===== config.mk =====
export PLATFORM = asap7
export DESIGN_NAME = control_recorrido_flat
export DESIGN_NICKNAME = d
export VERILOG_FILES = /design/src/rtl/control_recorrido_if.sv /design/src/rtl/control_recorrido.sv /design/src/flat_wrapper.sv
export SDC_FILE = /design/constraint.sdc
export NUM_CORES = 1
export LEC_CHECK = 0
export ABC_AREA = 1
export BUFFER_PORTS_ARGS = -buffer_cell BUFx2_ASAP7_75t_R
export CORE_ASPECT_RATIO = 0.6
export CORE_MARGIN = 1
export CORE_UTILIZATION = 47
export CORNER = BC
export CTS_CLUSTER_SIZE = 25
export DETAILED_ROUTE_END_ITERATION = 7
export PLACE_DENSITY = 0.72
export SLEW_MARGIN = 30
export SYNTH_ARGS = -nofsm -noshare
export SYNTH_HDL_FRONTEND = slang
export SYNTH_SLANG_ARGS = --single-unit

===== constraint.sdc =====
# times in ps, capacitances in fF
create_clock -name clk -period 220 [get_ports clk]
set_input_delay 44 -clock clk [delete_from_list [all_inputs] [get_ports clk]]
set_output_delay 44 -clock clk [all_outputs]
set_load 2 [all_outputs]

===== src/rtl/control_recorrido_if.sv =====
// Handshake and result bundle for the MSB-first slice comparator.
// master: operand producer (drives start/abort/wordA/wordB, observes results)
// slave : control_recorrido (samples requests, drives busy/done/result flags/pasos)
interface control_recorrido_if #(
  parameter int N = 8,
  parameter int K = 4
);
  localparam int PW = $clog2(K + 1);

  logic           start;
  logic           abort;
  logic [N*K-1:0] wordA;
  logic [N*K-1:0] wordB;
  logic           busy;
  logic           done;
  logic           mayor;
  logic           menor;
  logic           igual;
  logic [PW-1:0]  pasos;

  modport master (
    output start, abort, wordA, wordB,
    input  busy, done, mayor, menor, igual, pasos
  );

  modport slave (
    input  start, abort, wordA, wordB,
    output busy, done, mayor, menor, igual, pasos
  );
endinterface


===== src/rtl/control_recorrido.sv =====
// control_recorrido: sequential unsigned magnitude compare of two N*K-bit
// operands, one N-bit slice per clock, most significant slice first. Stops at
// the first differing slice and reports mayor/menor/igual plus the number of
// slices examined (pasos). All outputs are registered.
// Ports:
//   clk   - rising-edge clock
//   rst_n - asynchronous active-low reset (returns to IDLE, clears outputs)
//   bus   - control_recorrido_if.slave: start/abort/wordA/wordB in,
//           busy/done/mayor/menor/igual/pasos out
module control_recorrido #(
  parameter int N = 8,
  parameter int K = 4
) (
  input  logic                clk,
  input  logic                rst_n,
  control_recorrido_if.slave  bus
);
  localparam int PW = $clog2(K + 1);
  localparam int IW = (K > 1) ? $clog2(K) : 1;

  typedef enum logic [1:0] {IDLE, SCAN, DONE} state_t;

  state_t         state_q, state_d;
  logic [IW-1:0]  idx_q, idx_d;
  logic [PW-1:0]  steps_q, steps_d;
  logic           busy_q, busy_d;
  logic           done_q, done_d;
  logic           mayor_q, mayor_d;
  logic           menor_q, menor_d;
  logic           igual_q, igual_d;
  logic [PW-1:0]  pasos_q, pasos_d;

  // Operand copies are pure data: loaded on an accepted start, never reset.
  logic [N*K-1:0] a_q, b_q;
  logic           load;
  logic [N-1:0]   slice_a, slice_b;

  assign load = (state_q == IDLE) && bus.start;

  // Slice mux built from constant part-selects to keep index arithmetic static.
  always_comb begin
    slice_a = '0;
    slice_b = '0;
    for (int i = 0; i < K; i++) begin
      if (IW'(i) == idx_q) begin
        slice_a = a_q[i*N +: N];
        slice_b = b_q[i*N +: N];
      end
    end
  end

  always_comb begin
    state_d = state_q;
    idx_d   = idx_q;
    steps_d = steps_q;
    busy_d  = busy_q;
    done_d  = 1'b0;
    mayor_d = mayor_q;
    menor_d = menor_q;
    igual_d = igual_q;
    pasos_d = pasos_q;

    case (state_q)
      IDLE: begin
        if (bus.start) begin
          state_d = SCAN;
          idx_d   = IW'(K - 1);
          steps_d = '0;
          busy_d  = 1'b1;
        end
      end
      SCAN: begin
        // Abort wins even if this slice would have finished the compare;
        // results from the previous compare are left untouched.
        if (bus.abort) begin
          state_d = IDLE;
          busy_d  = 1'b0;
        end else begin
          steps_d = steps_q + 1'b1;
          if (slice_a != slice_b) begin
            mayor_d = (slice_a > slice_b);
            menor_d = (slice_a < slice_b);
            igual_d = 1'b0;
            pasos_d = steps_q + 1'b1;
            done_d  = 1'b1;
            state_d = DONE;
          end else if (idx_q == '0) begin
            mayor_d = 1'b0;
            menor_d = 1'b0;
            igual_d = 1'b1;
            pasos_d = PW'(K);
            done_d  = 1'b1;
            state_d = DONE;
          end else begin
            idx_d = idx_q - 1'b1;
          end
        end
      end
      DONE: begin
        state_d = IDLE;
        busy_d  = 1'b0;
      end
      default: begin
        state_d = IDLE;
        busy_d  = 1'b0;
      end
    endcase
  end

  always_ff @(posedge clk or negedge rst_n) begin
    if (!rst_n) begin
      state_q <= IDLE;
      idx_q   <= '0;
      steps_q <= '0;
      busy_q  <= 1'b0;
      done_q  <= 1'b0;
      mayor_q <= 1'b0;
      menor_q <= 1'b0;
      igual_q <= 1'b0;
      pasos_q <= '0;
    end else begin
      state_q <= state_d;
      idx_q   <= idx_d;
      steps_q <= steps_d;
      busy_q  <= busy_d;
      done_q  <= done_d;
      mayor_q <= mayor_d;
      menor_q <= menor_d;
      igual_q <= igual_d;
      pasos_q <= pasos_d;
    end
  end

  always_ff @(posedge clk) begin
    if (load) begin
      a_q <= bus.wordA;
      b_q <= bus.wordB;
    end
  end

  assign bus.busy  = busy_q;
  assign bus.done  = done_q;
  assign bus.mayor = mayor_q;
  assign bus.menor = menor_q;
  assign bus.igual = igual_q;
  assign bus.pasos = pasos_q;
endmodule


===== src/flat_wrapper.sv =====
// flat-port wrapper written by rule: the top's interface ports become plain ports
module control_recorrido_flat 
#(
  parameter int N = 8,
  parameter int K = 4
)
  (clk, rst_n, bus_start, bus_abort, bus_wordA, bus_wordB, bus_busy, bus_done, bus_mayor, bus_menor, bus_igual, bus_pasos);
  control_recorrido_if #(.N(N), .K(K)) bus_i ();
  input  logic clk;
  input  logic rst_n;
  input wire logic [$bits(bus_i.start)-1:0] bus_start;
  input wire logic [$bits(bus_i.abort)-1:0] bus_abort;
  input wire logic [$bits(bus_i.wordA)-1:0] bus_wordA;
  input wire logic [$bits(bus_i.wordB)-1:0] bus_wordB;
  output wire logic [$bits(bus_i.busy)-1:0] bus_busy;
  output wire logic [$bits(bus_i.done)-1:0] bus_done;
  output wire logic [$bits(bus_i.mayor)-1:0] bus_mayor;
  output wire logic [$bits(bus_i.menor)-1:0] bus_menor;
  output wire logic [$bits(bus_i.igual)-1:0] bus_igual;
  output wire logic [$bits(bus_i.pasos)-1:0] bus_pasos;
  assign bus_i.start = bus_start;
  assign bus_i.abort = bus_abort;
  assign bus_i.wordA = bus_wordA;
  assign bus_i.wordB = bus_wordB;
  assign bus_busy = bus_i.busy;
  assign bus_done = bus_i.done;
  assign bus_mayor = bus_i.mayor;
  assign bus_menor = bus_i.menor;
  assign bus_igual = bus_i.igual;
  assign bus_pasos = bus_i.pasos;
  control_recorrido #(.N(N), .K(K)) u_core (.clk(clk), .rst_n(rst_n), .bus(bus_i));
endmodule

==> flow_metrics.py, run 1 <==
metrics = {
    "cts": {
        "path_clk_slew_ps": 22,
        "clockRootBuffer": "BUFx4",
        "cts_tree": "built",
        "cts-htree-levels": 3,
        "clock-sinks": 79,
        "cts_buffers": 9,
        "cts_buffer_depth": 2,
        "clk_latency_ps": 49,
    },
    "layout": {
        "fillers": 698,
        "nNetsFinal": 642,
        "stdcell_area_um2": 76.5,
        "drive_gt1_share_pct": 34.0,
        "diodes": 0,
        "seq_area_um2": 24.3,
        "area_delta_synth_final_pct": 18.7,
        "multiInputGateArea_um2": 36.6,
    },
    "global_route": {
        "overflow": 0,
        "grt_max_degree": 35,
        "grt_pass1_vias": 4058,
        "grt_pass1_wl_um": 1960,
        "grt_use_total_pct": 8.07,
    },
    "worst_hold_path": {
        "holdCritPathClass": "input pin to flip-flop",
        "min_from": "bus_wordB[22]",
        "min_path_cells": 2,
    },
    "yosys": {
        "async_flop_share_pct": 19.0,
        "yosysMostFrequentCell": "NOR2x1",
        "synth.distinct_cells": 27,
        "synth_seq_area_share_pct": 37.8,
        "synth_flop_cell": "DFFHQNx1",
        "yosys-top-cells-count": "NOR2x1 (118), AO21x1 (72), DFFHQNx1 (64)",
        "synth_top_area_cell": "DFFHQNx1",
        "yosys_warnings": 1,
        "synth_area_um2": 64.4,
        "synth_cells": 461,
        "syn_avg_cell_area_um2": 0.140,
        "synth_area_leaders": "DFFHQNx1 (29%), NOR2x1 (16%), AO21x1 (9.8%)",
        "synth-seq-cells": 79,
        "synth_top_area_share_pct": 29.0,
    },
    "run_status": {
        "status": "finished with violations",
        "violations": "setup timing",
    },
    "setup_path": {
        "start_kind": "flip-flop",
        "cp.arrival_ps": 294,
        "r2r-end": "u_core.bus.menor",
        "rrSetupSlack_ps": -39,
        "crit_path_end_kind": "flip-flop",
        "required_ps": 255,
        "crit_fanout": 8,
        "worstReg2RegStart": "u_core.idx_q[1]",
        "critPathCapture": "u_core.bus.menor",
        "setup.worst_path.class": "flip-flop to flip-flop",
        "crit_start": "u_core.idx_q[1]",
        "ff2ff_path_depth": 13,
    },
    "floorplan": {
        "rows": 33,
        "boundaryPins": 76,
        "initial_core_util_pct": 48.0,
        "core-area_um2": 134,
        "die-area_um2": 189,
        "die_h_um": 11.1,
        "fp.dieW_um": 17.1,
    },
    "timing": {
        "max_clock_freq_ghz": 3.87,
        "period_minus_slack_ps": 259,
        "drv_slew": 0,
        "setup_slack_ps": -38.5,
        "relSlewSlack_pct": 82.9,
        "finalCritPeriodShare_pct": 118,
        "final-hold-violation-count": 0,
        "fin_skew_ps": 4.16,
        "setup_viol": 11,
        "setup_tns_ps": -329,
        "worst_pin_slew_ps": 54.8,
        "rsz0062_at_grt": "true",
    },
    "route": {
        "drc": 0,
        "viasPerCell": 6.31,
        "vias": 4072,
        "ant_nets": 0,
        "wl_um": 1190,
        "dr.pass1.iters": 3,
        "drtIter0Drc": 131,
        "wl_per_cell_um": 1.85,
    },
    "placement": {
        "dp_slack_ps": -38.5,
        "globalplace.congestion": 0.571,
        "port_buffers": 75,
        "place_area_um2": 73.3,
        "dp_hpwl_um": 965,
    },
    "run": {
        "max_cap_viol_count": 0,
    },
}
-- metrics by stage --
stage / std cells / utilization, % / hold WS, ps
finish: 645 / 57.0 / 5.39
global route: 645 / 57.0 / 3.43
CTS: 642 / 56.6 / 5.47
floorplan: 475 / - / 27.1
global placement: 621 / 54.6 / 38.5
detailed placement: 621 / 54.6 / 39.3
-- cell type report --
cell class	count	share of cell area [%]
flip-flops and latches	79	31.8
repair buffers	112	12.7
well taps	66	2.52
inverters	25	1.56
clock buffers	11	1.87
clock inverters	5	0.858
tie cells	15	0.858
multi-input cells	332	47.8
-- cell families after synthesis --
family / share of synthesized area [%]
buf+inv: 6.31
other cells: 0.0679
simple gates: 37.6
flops: 37.8
xor+xnor: 4.68
compound gates: 13.5
-- sequential cells by signal, summed over array words and instances (netlist names) --
signal / cells
u_core.idx_q: 2
u_core.bus.pasos: 3
u_core.a_q: 32
u_core.bus.igual: 1
u_core.bus.menor: 1
u_core.bus.busy: 1
u_core.state_q: 2
u_core.b_q: 32
u_core.steps_q: 3
u_core.bus.done: 1
u_core.bus.mayor: 1
-- worst min path at each step --
stage | end
CTS | u_core.b_q[25]
detailed placement | u_core.bus.mayor
finish | u_core.b_q[22]
global route | u_core.b_q[22]
global placement | u_core.bus.mayor
floorplan | u_core.bus.busy
-- cell usage in the layout, fill, tap and decap left out, types with 2 or more instances in the layout --
cell type | netlist | final
AND2x2 | 2 | 2
AND3x1 | 3 | 2
AO21x1 | 72 | 72
AO21x2 | 2 | 2
AO22x1 | 2 | 2
AOI21x1 | 5 | 5
BUFx2 | 14 | 77
BUFx3 | 0 | 21
BUFx4 | 0 | 9
BUFx6f | 5 | 14
DFFASRHQNx1 | 15 | 15
DFFHQNx1 | 64 | 64
INVx1 | 23 | 22
INVx3 | 1 | 4
NAND2x1 | 20 | 19
NAND2x2 | 20 | 22
NAND3x1 | 2 | 2
NOR2x1 | 118 | 113
NOR2x2 | 23 | 28
NOR3x1 | 32 | 32
OA21x2 | 2 | 2
OAI21x1 | 10 | 10
TIEHIx1 | 1 | 15
XNOR2x1 | 8 | 8
XOR2x2 | 9 | 9
-- routing by layer --
layer | vias to the layer above | GRT usage (%) | wire length [um]
M2 | 2181 | 20.3 | 551
M6 | 0 | 0 | 0
M3 | 178 | 14.1 | 511
M1 | 1664 | - | -
M7 | - | 0 | 0
M4 | 49 | 2.93 | 83
M5 | 0 | 2.36 | 45
-- worst max-delay path, cell delays in order, from the launching register on --
cell,delay (ps)
DFFASRHQNx1,50
BUFx3,19
NAND2x2,13
BUFx6f,22
NOR2x2,11
NOR2x1,12
NAND2x2,10
XNOR2x1,17
NAND2x1,12
NOR2x1,13
NAND2x2,16
OA21x2,24
NAND2x2,9
NAND2x2,7
-- repair_timing --
item                                    4_1_cts  5_1_grt
endpoints found under the setup margin       11       11
hold buffers                                  1        0
pin swaps                                    14       15
setup buffers                                 3        3
resized for setup                             4        4
hold endpoints to repair                     15        0
cloned                                        1        0
Power of run 1 is left out: the tool's default activity adds up to more than one toggle a clock period on the data nets, which glitch-free logic cannot reach.
==> run 2: changes to the inputs <==
- CELL_PAD_IN_SITES_DETAIL_PLACEMENT: default -> 1
- CELL_PAD_IN_SITES_GLOBAL_PLACEMENT: default -> 1
- CORE_UTILIZATION: 47 -> 46
- PLACE_DENSITY: 0.72 -> 0.82
- clock period: 220 -> 240 ps (I/O delays scaled with it)
==> run 2 against run 1 <==
Fmax rose by 0.81%; non-clock buffer count fell by 1; die area rose by 1.8%; count of clock-buffer cells in the layout did not move; utilization fell by 1.0 points; hold slack got worse by 1.9 ps; sequential share of layout area rose by 0.25 points; global-route usage rose by 0.55 points; first-iteration DRC count fell by 48%; critical endpoint is now u_core.bus.mayor; the run still ends with setup timing unresolved; cell count fell by 0.31%; largest cell class unchanged.
==> flow_metrics.py, run 2 (synthesized netlist as in run 1, its figures left out) <==
metrics = {
    "setup_path": {
        "setup.worst_path.class": "flip-flop to flip-flop",
        "path_cells": "BUFx3 -> NAND2x2 -> BUFx6f -> NOR2x1 -> NOR2x1 -> NAND2x1 -> XNOR2x1 -> NAND2x1 -> NOR2x1 -> NAND2x2 -> OA21x2 -> BUFx3 -> OAI21x1",
        "critPathBufInv": 3,
        "start_kind": "flip-flop",
        "crit_fanout": 7,
        "cp.arrival_ps": 291,
        "crit_path_end_kind": "flip-flop",
        "path_common_cell": "NOR2x1",
        "critPathTopFamily": "simple AND/OR/NAND/NOR gates",
        "required_ps": 274,
        "critPathSlowestCell": "DFFASRHQNx1",
        "worst_path_largest_cell_delay_ps": 49,
    },
    "timing": {
        "drv_slew": 0,
        "setup_tns_ps": -132,
        "worst_pin_slew_ps": 59.4,
        "max_clock_freq_ghz": 3.90,
        "period_minus_slack_ps": 256,
        "rsz0062_at_grt": "true",
        "setup_viol": 9,
        "fin_skew_ps": 3.39,
        "setup_slack_ps": -16.5,
        "relSlewSlack_pct": 81.4,
        "final-hold-violation-count": 0,
        "hold_ws_ps": 3.45,
        "finalCritPeriodShare_pct": 107,
    },
    "layout": {
        "area_delta_synth_final_pct": 17.8,
        "final_cell_mix": "NOR2x1 (117), BUFx2 (75), AO21x1 (72), DFFHQNx1 (64), NOR3x1 (31)",
        "fillers": 938,
        "final_common_cell": "NOR2x1",
        "nNetsFinal": 641,
        "top_regs": "u_core.a_q x32, u_core.b_q x32",
        "diodes": 0,
        "stdcell_area_um2": 75.9,
        "drive_gt1_share_pct": 33.1,
    },
    "route": {
        "drtIter0Drc": 68,
        "vias": 4107,
        "viasPerCell": 6.39,
        "drc": 0,
        "dr.pass1.iters": 4,
        "ant_nets": 0,
        "wl_um": 1310,
        "wl_per_cell_um": 2.03,
    },
    "floorplan": {
        "core-area_um2": 136,
        "boundaryPins": 76,
        "fp.dieW_um": 17.3,
        "rows": 33,
        "die_h_um": 11.2,
        "initial_core_util_pct": 47.5,
        "die-area_um2": 193,
    },
    "global_route": {
        "overflow": 0,
        "grt_pass1_wl_um": 2100,
        "grt_max_degree": 40,
        "grt_use_total_pct": 8.63,
        "grt_pass1_vias": 4259,
    },
    "cts": {
        "cts_buffer_depth": 2,
        "clock-sinks": 79,
        "path_clk_slew_ps": 18,
        "ctsHoldBuffers": 0,
        "cts_buffers": 9,
        "cts_tree": "built",
        "clockRootBuffer": "BUFx4",
        "clk_latency_ps": 49,
        "cts-htree-levels": 3,
    },
    "run": {
        "max_cap_viol_count": 0,
    },
    "placement": {
        "place_area_um2": 73.2,
        "dp_hpwl_um": 1060,
        "port_buffers": 75,
        "globalplace.congestion": 0.553,
    },
    "run_status": {
        "status": "finished with violations",
        "violations": "setup timing",
    },
    "worst_hold_path": {
        "holdCritPathClass": "input pin to asynchronous set/reset pin",
    },
}
[run 2: changes by cell type in the layout (fill, tap and decap cells not counted), moves of 2 or more]
cell,change
BUFx12,+2
BUFx2,-2
NOR2x1,+4
NOR2x2,-4
[run 2: layout make-up]
| class | count | area [um^2] | share of cell area, % |
|---|---|---|---|
| Inverter | 25 | 1.20 | 1.58 |
| Clock buffer | 11 | 1.39 | 1.83 |
| Multi-Input combinational cell | 332 | 36.5 | 48.1 |
| Sequential cell | 79 | 24.3 | 32.1 |
| Timing Repair Buffer | 111 | 9.55 | 12.6 |
| Clock inverter | 4 | 0.335 | 0.442 |
| Tap cell | 66 | 1.92 | 2.54 |
| Tie cell | 15 | 0.656 | 0.865 |
[run 2: per-stage QoR]
stage | instances | setup slack (ps) | util, %
floorplan | 475 | -1.96 | -
global placement | 623 | -19.6 | 53.9
detailed placement | 623 | -21.7 | 53.9
CTS | 641 | -13.2 | 55.6
global route | 643 | -22.5 | 55.9
finish | 643 | -16.5 | 55.9
[run 2: path summary, 6_finish.rpt]
path	from	endpoint	slack (ps)	cells past startpoint
min in group clk	bus_wordA[29]	u_core.a_q[29]	10	2
setup reg to reg	u_core.idx_q[0]	u_core.bus.mayor	-16	13
hold reg to reg	u_core.bus.mayor	u_core.bus.mayor	39	1
max in group asynchronous	rst_n	u_core.idx_q[1]	224	1
hold / removal	rst_n	u_core.bus.menor	3	1
setup / recovery	u_core.idx_q[0]	u_core.bus.mayor	-16	13
[run 2: routing by layer]
metal | vias up | global-route usage [%] | wire, um | share of wire, %
M7 | - | 0 | 0 | 0
M6 | 0 | 0 | 0 | 0
M5 | 0 | 2.32 | 40 | 3.1
M4 | 51 | 2.89 | 93 | 7.1
M3 | 179 | 16.4 | 596 | 46
M2 | 2219 | 20.5 | 577 | 44
M1 | 1658 | - | - | -
[run 2: repair_timing]
item,in CTS,in global routing
setup endpoints to repair,10,11
pin swaps,8,13
cloned,0,1
resized for setup,6,3
setup buffers,3,1
Power of run 2 is left out for the same reason.
==> run 3: changes to the inputs <==
- PLACE_DENSITY: 0.82 -> default
- PLACE_DENSITY_LB_ADDON: default -> 0.1
==> run 3 against run 2 <==
The run still ends with setup timing unresolved; cell area grew 1.2%; utilization increased by 0.68 points; count of clock-buffer cells in the layout grew 3; clock skew rose by 0.45 ps; sequential share of layout area is 0.38 points lower; first-iteration DRC count is 26% higher; critical path depth is 1 lower.
==> flow_metrics.py, run 3 (synthesized netlist as in run 1, its figures left out) <==
metrics = {
    "global_route": {
        "grt_pass1_wl_um": 2000,
        "grt_pass1_vias": 4175,
        "grt_max_degree": 47,
        "grt_use_total_pct": 8.18,
        "overflow": 0,
    },
    "layout": {
        "instances_no_fill": 639,
        "fillers": 967,
        "nNetsFinal": 636,
        "final_common_cell": "NOR2x1",
        "drive_gt1_share_pct": 32.6,
        "diodes": 0,
        "multiInputGateArea_um2": 36.5,
        "final_cell_mix": "NOR2x1 (118), BUFx2 (76), AO21x1 (72), DFFHQNx1 (64), NOR3x1 (31)",
        "stdcell_area_um2": 76.8,
        "top_regs": "u_core.a_q x32, u_core.b_q x32",
        "area_delta_synth_final_pct": 19.2,
        "seq_area_um2": 24.3,
    },
    "cts": {
        "clk_latency_ps": 49,
        "clockRootBuffer": "BUFx4",
        "cts_buffer_depth": 2,
        "cts-htree-levels": 3,
        "cts_tree": "built",
        "cts_buffers": 9,
        "path_clk_slew_ps": 20,
        "clock-sinks": 79,
    },
    "placement": {
        "dp_hpwl_um": 962,
        "globalplace.congestion": 0.568,
        "port_buffers": 75,
        "dp.cells": 617,
        "place_area_um2": 72.9,
    },
    "setup_path": {
        "ff2ff_path_depth": 12,
        "setup.worst_path.class": "flip-flop to flip-flop",
        "critPathTopFamily": "simple AND/OR/NAND/NOR gates",
        "cp.depth": 12,
        "critPathSlowestCell": "DFFASRHQNx1",
        "crit_path_end_kind": "flip-flop",
        "worst_path_largest_cell_delay_ps": 44,
        "required_ps": 275,
        "cp.arrival_ps": 293,
        "crit_fanout": 18,
        "critPathBufInv": 3,
        "path_cells": "BUFx6f -> BUFx10 -> NOR3x1 -> NOR2x1 -> NAND2x2 -> XNOR2x1 -> NAND2x1 -> NOR2x1 -> NAND2x2 -> OA21x2 -> BUFx3 -> OAI21x1",
        "start_kind": "flip-flop",
    },
    "floorplan": {
        "initial_core_util_pct": 47.5,
        "rows": 33,
        "die_h_um": 11.2,
        "boundaryPins": 76,
        "fp.dieW_um": 17.3,
        "die-area_um2": 193,
        "core-area_um2": 136,
    },
    "timing": {
        "finalCritPeriodShare_pct": 108,
        "max_clock_freq_ghz": 3.87,
        "setup_slack_ps": -18.5,
        "final-hold-violation-count": 0,
        "drv_slew": 0,
        "period_minus_slack_ps": 259,
        "fin_skew_ps": 3.84,
        "rsz0062_at_grt": "true",
        "relSlewSlack_pct": 80.7,
        "setup_viol": 9,
        "worst_pin_slew_ps": 61.9,
    },
    "route": {
        "dr.pass1.iters": 3,
        "wl_um": 1220,
        "vias": 4002,
        "drc": 0,
        "ant_nets": 0,
        "viasPerCell": 6.26,
        "wl_per_cell_um": 1.91,
        "drtIter0Drc": 86,
    },
    "run_status": {
        "violations": "setup timing",
        "status": "finished with violations",
    },
    "worst_hold_path": {
        "holdCritPathClass": "input pin to asynchronous set/reset pin",
    },
    "run": {
        "max_cap_viol_count": 0,
    },
}
run 3: worst register-to-register path, delay by kind of cell, from the launching register on:
family	cells	stage delay [ps]
buffers and inverters	3	59
AND/OR/NAND/NOR	6	90
XOR/XNOR	1	20
AO/OA/AOI/OAI	2	33
flip-flops	1	44
run 3: area by class of cell:
class / count / area share (%)
Tie cell: 15 / 0.854
Timing Repair Buffer: 106 / 12.0
Clock inverter: 2 / 0.551
Tap cell: 66 / 2.51
Inverter: 25 / 1.56
Multi-Input combinational cell: 332 / 47.5
Sequential cell: 79 / 31.7
Clock buffer: 14 / 3.30
run 3: repair_timing:
action	4_1_cts	5_1_grt
endpoints found under the setup margin	9	11
hold buffers	0	0
pin swaps	6	11
setup buffers	1	4
cloned	0	1
gates resized for setup	5	2
run 3: metrics by stage:
| step | utilization [%] | TNS [ps] | hold WS (ps) | setup slack [ps] |
|---|---|---|---|---|
| after CTS | 56.1 | -103 | 2.05 | -14.3 |
| after floorplan | - | -1.96 | 31.1 | -1.96 |
| after global placement | 53.7 | -69.4 | 38.2 | -11.4 |
| after global routing | 56.6 | -210 | 0.586 | -25.3 |
| final | 56.6 | -133 | 2.46 | -18.5 |
| after detailed placement | 53.7 | -91.4 | 38.5 | -13.0 |
run 3: worst paths after layout:
| kind | to | slack [ps] | startpoint |
|---|---|---|---|
| worst min-delay path | u_core.bus.pasos[2] | 2 | rst_n |
| min in group clk | u_core.a_q[22] | 10 | bus_wordA[22] |
| max in group asynchronous | u_core.steps_q[1] | 225 | rst_n |
| worst max register to register | u_core.bus.mayor | -19 | u_core.idx_q[0] |
| worst min register to register | u_core.bus.mayor | 38 | u_core.bus.mayor |
| worst max-delay path | u_core.bus.mayor | -19 | u_core.idx_q[0] |
run 3: routing by layer:
metal  up-vias  global-route usage [%]  wire, um
M1        1651                       -         -
M2        2148                    20.1       580
M3         156                    14.5       518
M4          47                    3.18        79
M5           0                    2.36        43
M6           0                       0         0
M7           -                       0         0
Power of run 3 is left out for the same reason.
